`src/rtl/cpu_types_pkg.sv`:
```
// cpu_types_pkg: shared word and RAM-status types for the memory subsystem
package cpu_types_pkg;

   typedef logic [31:0] word_t;

   typedef enum logic [1:0] {
      FREE   = 2'd0,
      BUSY   = 2'd1,
      ACCESS = 2'd2,
      ERROR  = 2'd3
   } ramstate_t;

endpackage

```
`src/rtl/mem_arbiter.sv`:
```
// mem_arbiter: grants one shared RAM port to data or instruction requests, bounding instruction starvation
module mem_arbiter
   import cpu_types_pkg::*;
#(
   parameter int STARVE_MAX = 3
) (
   input  logic        CLK,
   input  logic        nRST,
   input  logic        iREN,
   input  logic [31:0] iaddr,
   output logic        iwait,
   output logic [31:0] iload,
   input  logic        dREN,
   input  logic        dWEN,
   input  logic [31:0] daddr,
   input  logic [31:0] dstore,
   output logic        dwait,
   output logic [31:0] dload,
   output logic        ramREN,
   output logic        ramWEN,
   output logic [31:0] ramaddr,
   output logic [31:0] ramstore,
   input  logic [31:0] ramload,
   input  ramstate_t   ramstate
);

   localparam int SW = (STARVE_MAX > 0) ? $clog2(STARVE_MAX + 1) : 1;

   typedef enum logic [1:0] {
      IDLE = 2'd0,
      DGNT = 2'd1,
      IGNT = 2'd2
   } arb_state_t;

   arb_state_t    state, next, pick;
   logic [SW-1:0] starve, starve_next;
   logic          dreq, done, starved;

   assign dreq    = dREN | dWEN;
   assign done    = (state != IDLE) && (ramstate == ACCESS);
   assign starved = iREN && (starve_next == SW'(STARVE_MAX));

   // starvation count of data completions while an instruction fetch is pending
   always_comb begin
      starve_next = !iREN                                                      ? '0
                  : (done && state == IGNT)                                    ? '0
                  : (done && state == DGNT && starve != SW'(STARVE_MAX))       ? starve + 1'b1
                  :                                                              starve;
   end

   // arbitrate on the updated count so the forced instruction grant follows the last allowed data grant
   always_comb begin
      pick = (dreq && !starved) ? DGNT : iREN ? IGNT : IDLE;
      next = (state == IDLE)                     ? pick
           : (state == DGNT && (done || !dreq))  ? pick
           : (state == IGNT && (done || !iREN))  ? pick
           :                                       state;
   end

   // grant state and starvation counter; reset abandons any access in flight
   always_ff @(posedge CLK or negedge nRST) begin
      if (!nRST) begin
         state  <= IDLE;
         starve <= '0;
      end else begin
         state  <= next;
         starve <= starve_next;
      end
   end

   // RAM port and wait decode from the registered grant; data fields pass straight through
   always_comb begin
      ramaddr  = (state == DGNT) ? daddr : (state == IGNT) ? iaddr : '0;
      ramstore = (state == DGNT) ? dstore : '0;
      ramWEN   = (state == DGNT) && dWEN;
      ramREN   = ((state == DGNT) && dREN && !dWEN) || (state == IGNT);
      dwait    = !((state == DGNT) && (ramstate == ACCESS));
      iwait    = !((state == IGNT) && (ramstate == ACCESS));
      iload    = ramload;
      dload    = ramload;
   end

endmodule

```
`config.mk`:
```
export PLATFORM = ihp-sg13g2
export DESIGN_NAME = mem_arbiter
export DESIGN_NICKNAME = d
export VERILOG_FILES = /design/src/rtl/cpu_types_pkg.sv /design/src/rtl/mem_arbiter.sv
export SDC_FILE = /design/constraint.sdc
export NUM_CORES = 1
export LEC_CHECK = 0
export ABC_AREA = 1
export BUFFER_PORTS_ARGS = -buffer_cell sg13g2_buf_2
export CORE_ASPECT_RATIO = 2
export CORE_MARGIN = 20
export CORE_UTILIZATION = 25
export DETAILED_ROUTE_END_ITERATION = 6
export GPL_ROUTABILITY_DRIVEN = 1
export PLACE_DENSITY_LB_ADDON = 0.3
export SYNTH_ARGS = -nofsm -noshare
export SYNTH_HDL_FRONTEND = slang
export SYNTH_SLANG_ARGS = --single-unit
export TNS_END_PERCENT = 5
```
`constraint.sdc`:
```
create_clock -name CLK -period 0.8 [get_ports CLK]
set_input_delay 0.16 -clock CLK [delete_from_list [all_inputs] [get_ports CLK]]
set_output_delay 0.16 -clock CLK [all_outputs]
set_load 0.05 [all_outputs]
```
==> summary.txt, run 1 <==
Status
  – Status: complete, but fails checks
  – Violated checks: setup timing

Drt
  – Drt first-iter violations: 53
  – WL/cell: 25.4 um
  – Post-route ant nets: 0
  – Drt drc: 0
  – Routed WL: 9.59 mm
  – Drt pass-1 iters: 4
  – Drt via density: 4.39
  – Via count: 1655

Die
  – I/O pin count: 267
  – Core box area: 7610 um2
  – Initial Utilization: 26.4%
  – Row cnt: 32
  – Die Wd: 103 um
  – Die H: 167 um
  – Tap cells: 0
  – Die area: 17300 um2

Critical path
  – R2r endpoint: state[1]$_DFFE_PN0P_
  – Crit-path cells: inv_4 -> nor2_2 -> buf_8 -> buf_16 -> nand2_2 -> o21ai_1 -> buf_4
  – CP Capture Type: output pin
  – Worst EP required: 0.64 ns
  – Crit Path Max Fanout: 7
  – Reg2reg setup slack: -0.18 ns
  – Slowest cell on crit path: dfrbpq_2
  – CP peak stage delay: 0.19 ns
  – Setup crit start kind: flip-flop
  – Worst Path Class, Setup: reg -> out
  – CP Data Arrival Time: 0.99 ns
  – Crit Reg-Reg Startpoint: state[0]$_DFFE_PN0P_
  – Worst reg-to-reg path cell count: 9

Pwr
  – Clk pwr share: 3.4%
  – Worst VDD drop: 0.0157 V
  – Internal power: 2.89 mW
  – Seq pwr share: 5.8%
  – Power Total: 6.10 mW
  – Sw Share: 52.6%
  – Combinational Power Share: 90.8%
  – Leak pwr: 250 nW
  – Psw: 3.21 mW
  – Pwr dens: 1410 nW/um2

STA
  – Fin Hold WS: 0.206 ns
  – TNS Setup: -19.92 ns
  – F_max: 871 MHz
  – Max-fanout violation count: 0
  – Max Clock Skew: 0.00133 ns
  – Ratio of final minimum period to clock period: 143%
  – Worst rel slew slack: 93.5%
  – Final Max Slew Viols: 0
  – Final worst setup slack: -0.348 ns
  – Worst Max-Slew Pin Slew: 0.164 ns
  – Final Setup Violations: 72
  – RSZ-0062 raised after global routing: yes
  – Tmin final: 1.15 ns
  – Hold Violations, Final: 0

Synthesis
  – Sequential area share after synthesis: 9.75%
  – Mapped Area: 2010 um2
  – Syn Inst Count: 244
  – Syn_area_per_cell: 8.24 um2
  – Synth cell types: 13
  – Yosys Warn Count: 1
  – Net Count, Synth: 379
  – Yosys reg bits: 4

Global routing
  – Antenna violations before repair: 0
  – First-pass GRT wire length: 13.4 mm
  – Largest net degree at the start of global routing: 9
  – Vias in the first global route: 1699
  – Total grt overflow: 0
  – GRT Util Overall: 7.43%

Cells and area
  – Final std cells w/o fill: 377
  – Share of cells above drive strength 1: 66.8%
  – Layout area overhead: 115%
  – Layout fillers: 469
  – Nets@finish: 513
  – # diodes: 0

Worst hold path
  – Hold crit path type: in -> async

Job
  – Max Cap Viol: 0

Placed design
  – Hpwl dp: 8.24 mm
  – Placer Congestion: 0.607
  – Placed Cells: 370
  – Buffers on Ports: 170
  – Pre-CTS WS: -0.185 ns

Clock tree
  – Htree depth: 1
  – Total clock buffers created by CTS: 3
  – Clock sink count: 4
  – CTS max path bufs: 2
  – Clock transition at the registers of the reported paths: 0.03 ns
  – Root Buffer Master: buf_4
  – Worst-Skew Late Latency: 0.16 ns
  – CTS tree: done
[kinds of logic (layout without fill, tap and decap cells)]
logic type | Yosys count | after routing | share of synthesized area, %
DFF | 4 | 4 | 9.75
buffers and inverters | 114 | 247 | 37.5
AOI/OAI and AO/OA | 35 | 35 | 15.8
and+or+nand+nor | 91 | 91 | 37.0
[area by class of cell]
cell class,count,area (um2),share of cell area [%]
repair buffers,202,2590,59.8
multi-input cells,126,1250,29.0
inverters,41,234,5.41
flip-flops and latches,4,200,4.61
clock buffers,4,50.8,1.17
[layer usage]
layer / GRT usage (%) / wire, um
Metal4: 0.808 / 204
Metal5: 0 / 0
Metal2: 19.4 / 5270
Metal3: 10.7 / 4110
[synth_stat cells, drive strengths merged]
cell	number	share of area, %
inv	41	11
dfrbpq	4	9.7
a21oi	1	0.45
nand3	3	1.4
o21ai	34	15
nor2	6	2.3
nand2b	2	0.90
and2	1	0.45
nand2	45	17
buf	73	26
nor2b	34	15
[sequential cells by signal (all words and copies together), names as in the netlist]
name    count
starve      2
state       2
[through the flow]
step | cell area [um2] | util (%)
floorplan | 2170 | -
global placement | 3490 | 45.9
detailed placement | 3490 | 45.9
CTS | 4220 | 55.5
global route | 4330 | 56.9
finish | 4330 | 56.9
[power groups by stage]
stage,Combinational [mW],Sequential (mW),Clock [mW]
after global placement,4.30,0.352,0
final,5.54,0.357,0.207
after detailed placement,4.34,0.353,0
after floorplan,3.09,0.354,0
after CTS,5.36,0.352,0.211
after global routing,5.79,0.361,0.225
[worst max-delay path: cells and delay by family (launching register included)]
kind,cells,cell delay [ns]
buffers and inverters,4,0.40
DFF,1,0.19
and+or+nand+nor,2,0.18
AOI/OAI and AO/OA,1,0.05
[worst max-delay path by stage]
stage / startpoint / end / slack, ns / cells past startpoint
after floorplan: state[1]$_DFFE_PN0P_ / ramaddr[10] / -0.20 / 3
after global placement: state[0]$_DFFE_PN0P_ / ramaddr[2] / -0.18 / 7
after detailed placement: state[0]$_DFFE_PN0P_ / state[1]$_DFFE_PN0P_ / -0.19 / 9
after CTS: state[0]$_DFFE_PN0P_ / ramaddr[14] / -0.34 / 7
after global routing: state[0]$_DFFE_PN0P_ / ramaddr[25] / -0.41 / 7
final: state[0]$_DFFE_PN0P_ / ramaddr[8] / -0.35 / 7
[layout by cell type, fill, tap and decap left out]
cell / instances
inv_1: 39
nand2_1: 23
o21ai_1: 34
buf_1: 14
nand3_1: 3
and2_1: 1
a21oi_1: 1
dfrbpq_2: 2
buf_4: 53
nand2_2: 22
nor2_2: 4
nor2b_1: 4
nor2b_2: 30
buf_16: 2
inv_4: 2
nor2_1: 2
buf_2: 107
dfrbpq_1: 2
nand2b_1: 2
buf_8: 30
[what timing repair did]
| item | CTS | global route |
|---|---|---|
| hold buffers | 0 | 0 |
| setup buffers | 2 | 1 |
| resized for setup | 115 | 13 |
| pin swaps | 2 | 1 |
| endpoints found under the setup margin | 72 | 72 |
| endpoints found under the hold margin | 0 | 0 |
Power figures use the tool's default switching activity.
==> inputs of run 2 (changes only) <==
--- a/config.mk
+++ b/config.mk
@@ -13,6 +13,8 @@
 export DETAILED_ROUTE_END_ITERATION = 6
 export GPL_ROUTABILITY_DRIVEN = 1
 export PLACE_DENSITY_LB_ADDON = 0.3
+export SETUP_SLACK_MARGIN = 0.4
+export SKIP_CTS_REPAIR_TIMING = 1
 export SYNTH_ARGS = -nofsm -noshare
 export SYNTH_HDL_FRONTEND = slang
 export SYNTH_SLANG_ARGS = --single-unit
==> summary.txt, run 2 (same netlist as run 1, synthesis figures left out) <==
Drt
  – WL Metal3: 4.13 mm
  – Drt pass-1 iters: 4
  – WL/cell: 25.4 um
  – Drt first-iter violations: 41
  – Drt drc: 0
  – Via count: 1660
  – Post-route ant nets: 0
  – Routed wl Metal4: 230 um
  – Metal2 Wirelength: 5.27 mm
  – Routed WL: 9.64 mm
  – Drt via density: 4.38

Die
  – Die area: 17300 um2
  – Initial Utilization: 26.4%
  – I/O pin count: 267
  – Die Wd: 103 um
  – Core box area: 7610 um2
  – Tap cells: 0
  – Row cnt: 32
  – Die H: 167 um

Critical path
  – CP Capture Type: output pin
  – Worst Path Class, Setup: reg -> out
  – Reg2reg setup slack: -0.25 ns
  – Worst EP required: 0.64 ns
  – Crit Path Max Fanout: 8
  – Crit Reg-Reg Startpoint: state[0]$_DFFE_PN0P_
  – CP Data Arrival Time: 0.98 ns
  – Setup crit start kind: flip-flop
  – Worst reg-to-reg path cell count: 10
  – R2r endpoint: state[1]$_DFFE_PN0P_

Cells and area
  – Share of cells above drive strength 1: 65.4%
  – Layout area overhead: 115%
  – Utilization after layout: 56.8%
  – Commonest non-fill, non-tap cell in the layout: buf_2
  – Register Area: 198 um2
  – # diodes: 0
  – Layout fillers: 469
  – Commonest cells after routing, fill and taps aside: buf_2 (110), buf_4 (52), inv_1 (39)
  – Top Registers: starve: 2 flops, state: 2 flops
  – Area taken by multi-input logic gates: 1240 um2
  – Nets@finish: 515

Placed design
  – Hpwl dp: 8.24 mm
  – Pre-CTS WS: -0.185 ns
  – Placer Congestion: 0.607
  – Buffers on Ports: 170

Global routing
  – Largest net degree at the start of global routing: 9
  – Vias in the first global route: 1652
  – Antenna violations before repair: 0
  – First-pass GRT wire length: 12.4 mm
  – Total grt overflow: 0
  – GRT Util Overall: 6.86%

STA
  – Final Setup Violations: 72
  – Ratio of final minimum period to clock period: 142%
  – Max Clock Skew: 0.00129 ns
  – Tmin final: 1.14 ns
  – Fin Hold WS: 0.206 ns
  – Final worst setup slack: -0.340 ns
  – TNS Setup: -19.83 ns
  – Max-fanout violation count: 0
  – Worst rel slew slack: 93.6%
  – Final Max Slew Viols: 0
  – Worst Max-Slew Pin Slew: 0.161 ns
  – Hold Violations, Final: 0
  – F_max: 878 MHz
  – RSZ-0062 raised after global routing: yes

Clock tree
  – Clock transition at the registers of the reported paths: 0.03 ns
  – Worst-Skew Late Latency: 0.16 ns
  – Total clock buffers created by CTS: 3
  – Root Buffer Master: buf_4
  – CTS tree: done
  – CTS max path bufs: 2
  – Clock sink count: 4
  – Htree depth: 1

Pwr
  – Leak pwr: 250 nW
  – Pwr dens: 1420 nW/um2
  – Worst VDD drop: 0.0332 V
  – Power Total: 6.12 mW

Job
  – Max Cap Viol: 0

Worst hold path
  – Hold crit path type: in -> async

Status
  – Status: complete, but fails checks
  – Violated checks: setup timing
-- run 2: cell count changes in the layout (fill, tap and decap cells not counted), moves of 2 or more --
cell	change
buf_8	-3
buf_2	+3
buf_1	+2
nand2_2	-2
nand2_1	+2
-- run 2: worst max path at each step --
stage                    startpoint              endpoint  cells past startpoint
3_3_place_gp   state[0]$_DFFE_PN0P_            ramaddr[2]                      7
2_1_floorplan  state[1]$_DFFE_PN0P_           ramaddr[10]                      3
5_1_grt        state[0]$_DFFE_PN0P_           ramaddr[25]                      7
6_report       state[0]$_DFFE_PN0P_           ramaddr[26]                      7
3_5_place_dp   state[0]$_DFFE_PN0P_  state[1]$_DFFE_PN0P_                      9
4_1_cts        state[0]$_DFFE_PN0P_            ramaddr[6]                      7
-- run 2: final cells by class --
cell class / count / area share [%]
repair buffers: 204 / 60.0
flip-flops and latches: 4 / 4.58
inverters: 41 / 5.42
multi-input cells: 126 / 28.8
clock buffers: 4 / 1.18
-- run 2: through the flow --
| step | area [um2] | std cells |
|---|---|---|
| floorplan | 2170 | 244 |
| finish | 4320 | 379 |
| detailed placement | 3490 | 370 |
| global route | 4320 | 379 |
| CTS | 3550 | 374 |
| global placement | 3490 | 370 |
-- run 2: worst max-delay path, stage by stage, from the launching register on --
cell	delay, ns
dfrbpq_2	0.19
inv_4	0.03
nor2_2	0.13
buf_8	0.14
buf_16	0.08
nand2_1	0.04
o21ai_1	0.04
buf_2	0.16
-- run 2: power breakdown --
group | internal [mW] | total (mW) | switching, mW
Clock | 0.150 | 0.207 | 0.0570
Combinational | 2.42 | 5.56 | 3.14
Sequential | 0.334 | 0.355 | 0.0203
-- run 2: metal layers --
layer	GRT usage, %	share of wire [%]	up-vias
Metal5	0	0	-
Metal4	0.808	2.4	0
Metal3	10.5	43	48
Metal2	17.0	55	681
Metal1	-	-	931
==> inputs of run 3 (changes only) <==
--- a/config.mk
+++ b/config.mk
@@ -9,7 +9,7 @@
 export BUFFER_PORTS_ARGS = -buffer_cell sg13g2_buf_2
 export CORE_ASPECT_RATIO = 2
 export CORE_MARGIN = 20
-export CORE_UTILIZATION = 25
+export CORE_UTILIZATION = 24
 export DETAILED_ROUTE_END_ITERATION = 6
 export GPL_ROUTABILITY_DRIVEN = 1
 export PLACE_DENSITY_LB_ADDON = 0.3
==> summary.txt, run 3 (same netlist as run 1, synthesis figures left out) <==
Status
  – Violated checks: setup timing
  – Status: complete, but fails checks

Placed design
  – Hpwl dp: 8.68 mm
  – Pre-CTS WS: -0.186 ns
  – Placer Congestion: 0.623
  – Buffers on Ports: 170
  – Placed cell area: 3610 um2

STA
  – Ratio of final minimum period to clock period: 139%
  – F_max: 899 MHz
  – Max Clock Skew: 0.00259 ns
  – RSZ-0062 raised after global routing: yes
  – TNS Setup: -17.70 ns
  – Worst Max-Slew Pin Slew: 0.146 ns
  – Worst rel slew slack: 94.2%
  – Final worst setup slack: -0.312 ns
  – Fin Hold WS: 0.201 ns
  – Max-fanout violation count: 0
  – Hold Violations, Final: 0
  – Tmin final: 1.11 ns
  – Final Setup Violations: 72
  – Final Max Slew Viols: 0

Clock tree
  – Clock sink count: 4
  – Worst-Skew Late Latency: 0.15 ns
  – Root Buffer Master: buf_4
  – CTS max path bufs: 2
  – Total clock buffers created by CTS: 3
  – CTS tree: done
  – Clock transition at the registers of the reported paths: 0.03 ns
  – Htree depth: 1

Worst hold path
  – Hold crit path type: in -> async

Cells and area
  – # diodes: 0
  – Top Registers: starve: 2 flops, state: 2 flops
  – Share of cells above drive strength 1: 64.1%
  – Commonest non-fill, non-tap cell in the layout: buf_2
  – Layout area overhead: 121%
  – Area taken by multi-input logic gates: 1210 um2
  – Layout fillers: 478
  – Commonest cells after routing, fill and taps aside: buf_2 (111), buf_4 (42), inv_1 (39), buf_8 (39), nand2_1 (36)
  – Design area: 4450 um2
  – Nets@finish: 515
  – Register Area: 200 um2

Pwr
  – Leak pwr: 279 nW
  – Worst VDD drop: 0.0220 V
  – Power Total: 6.42 mW
  – Pwr dens: 1440 nW/um2

Die
  – Die area: 17700 um2
  – I/O pin count: 267
  – Core box area: 8020 um2
  – Die Wd: 105 um
  – Die H: 169 um
  – Tap cells: 0
  – Row cnt: 33
  – Initial Utilization: 25.1%

Critical path
  – Crit Path Max Fanout: 8
  – Reg2reg setup slack: -0.18 ns
  – Most Frequent Cell on Critical Path: buf_16
  – CP Capture Type: output pin
  – CP peak stage delay: 0.20 ns
  – Worst Path Class, Setup: reg -> out
  – Crit-path cells: inv_4 -> nor2_2 -> buf_8 -> buf_16 -> buf_16 -> nand2_1 -> o21ai_1 -> buf_2
  – Slowest cell on crit path: dfrbpq_2
  – R2r endpoint: state[1]$_DFFE_PN0P_
  – CP Data Arrival Time: 0.95 ns
  – Setup crit start kind: flip-flop
  – Worst EP required: 0.64 ns
  – Worst reg-to-reg path cell count: 10
  – Crit Reg-Reg Startpoint: state[0]$_DFFE_PN0P_

Drt
  – WL Metal3: 4.45 mm
  – Via count: 1714
  – Drt drc: 0
  – WL/cell: 27.0 um
  – Routed wl Metal4: 296 um
  – Routed WL: 10.2 mm
  – Drt first-iter violations: 56
  – Metal2 Wirelength: 5.49 mm
  – Drt via density: 4.52
  – Drt pass-1 iters: 4
  – Post-route ant nets: 0

Global routing
  – Largest net degree at the start of global routing: 9
  – Antenna violations before repair: 0
  – Vias in the first global route: 1679
  – GRT Util Overall: 7.02%
  – Total grt overflow: 0
  – First-pass GRT wire length: 13.0 mm

Job
  – Max Cap Viol: 0
==> run 3: cell types whose count changed in the layout (fill, tap and decap cells not counted) <==
cell / before / now
buf_8: 27 / 39
nor2b_2: 29 / 30
buf_2: 110 / 111
buf_4: 52 / 42
nand2_1: 25 / 36
dfrbpq_2: 1 / 2
buf_1: 16 / 12
buf_16: 3 / 4
nand2_2: 20 / 9
dfrbpq_1: 3 / 2
nor2b_1: 5 / 4
==> run 3: worst max-delay path by stage <==
stage / slack [ns] / to / from
floorplan: -0.20 / ramaddr[10] / state[1]$_DFFE_PN0P_
global placement: -0.17 / ramWEN / state[0]$_DFFE_PN0P_
detailed placement: -0.19 / ramstore[1] / state[0]$_DFFE_PN0P_
CTS: -0.36 / ramstore[1] / state[0]$_DFFE_PN0P_
global route: -0.36 / ramREN / state[0]$_DFFE_PN0P_
finish: -0.31 / ramaddr[22] / state[0]$_DFFE_PN0P_
==> run 3: critical path, delay by kind of cell (launching register included) <==
kind	cells	cell delay [ns]
and+or+nand+nor	2	0.11
AOI/OAI and AO/OA	1	0.04
DFF	1	0.20
buffers and inverters	5	0.45
==> run 3: metal layers <==
layer   global-route usage [%]  vias up  part of all wire (%)
Metal5                       0        -                0.0098
Metal3                    10.6       62                    43
Metal2                    17.4      717                    54
Metal1                       -      933                     -
Metal4                    1.11        2                   2.9
==> run 3: final cells by class <==
| cell class | instances | share of cell area [%] |
|---|---|---|
| Timing Repair Buffer | 204 | 62.0 |
| Multi-Input combinational cell | 126 | 27.1 |
| Clock buffer | 4 | 1.14 |
| Sequential cell | 4 | 4.49 |
| Inverter | 41 | 5.27 |
==> run 3: through the flow <==
| stage | utilization [%] | std cells |
|---|---|---|
| 6_report | 55.4 | 379 |
| 5_1_grt | 55.4 | 379 |
| 4_1_cts | 45.7 | 377 |
| 3_5_place_dp | 45.0 | 373 |
| 3_3_place_gp | 45.0 | 373 |
| 2_1_floorplan | - | 244 |
==> run 3: power breakdown <==
part,total [mW],internal [mW],switching [mW]
clock,0.204,0.150,0.0535
combinational,5.85,2.66,3.19
sequential,0.359,0.336,0.0224
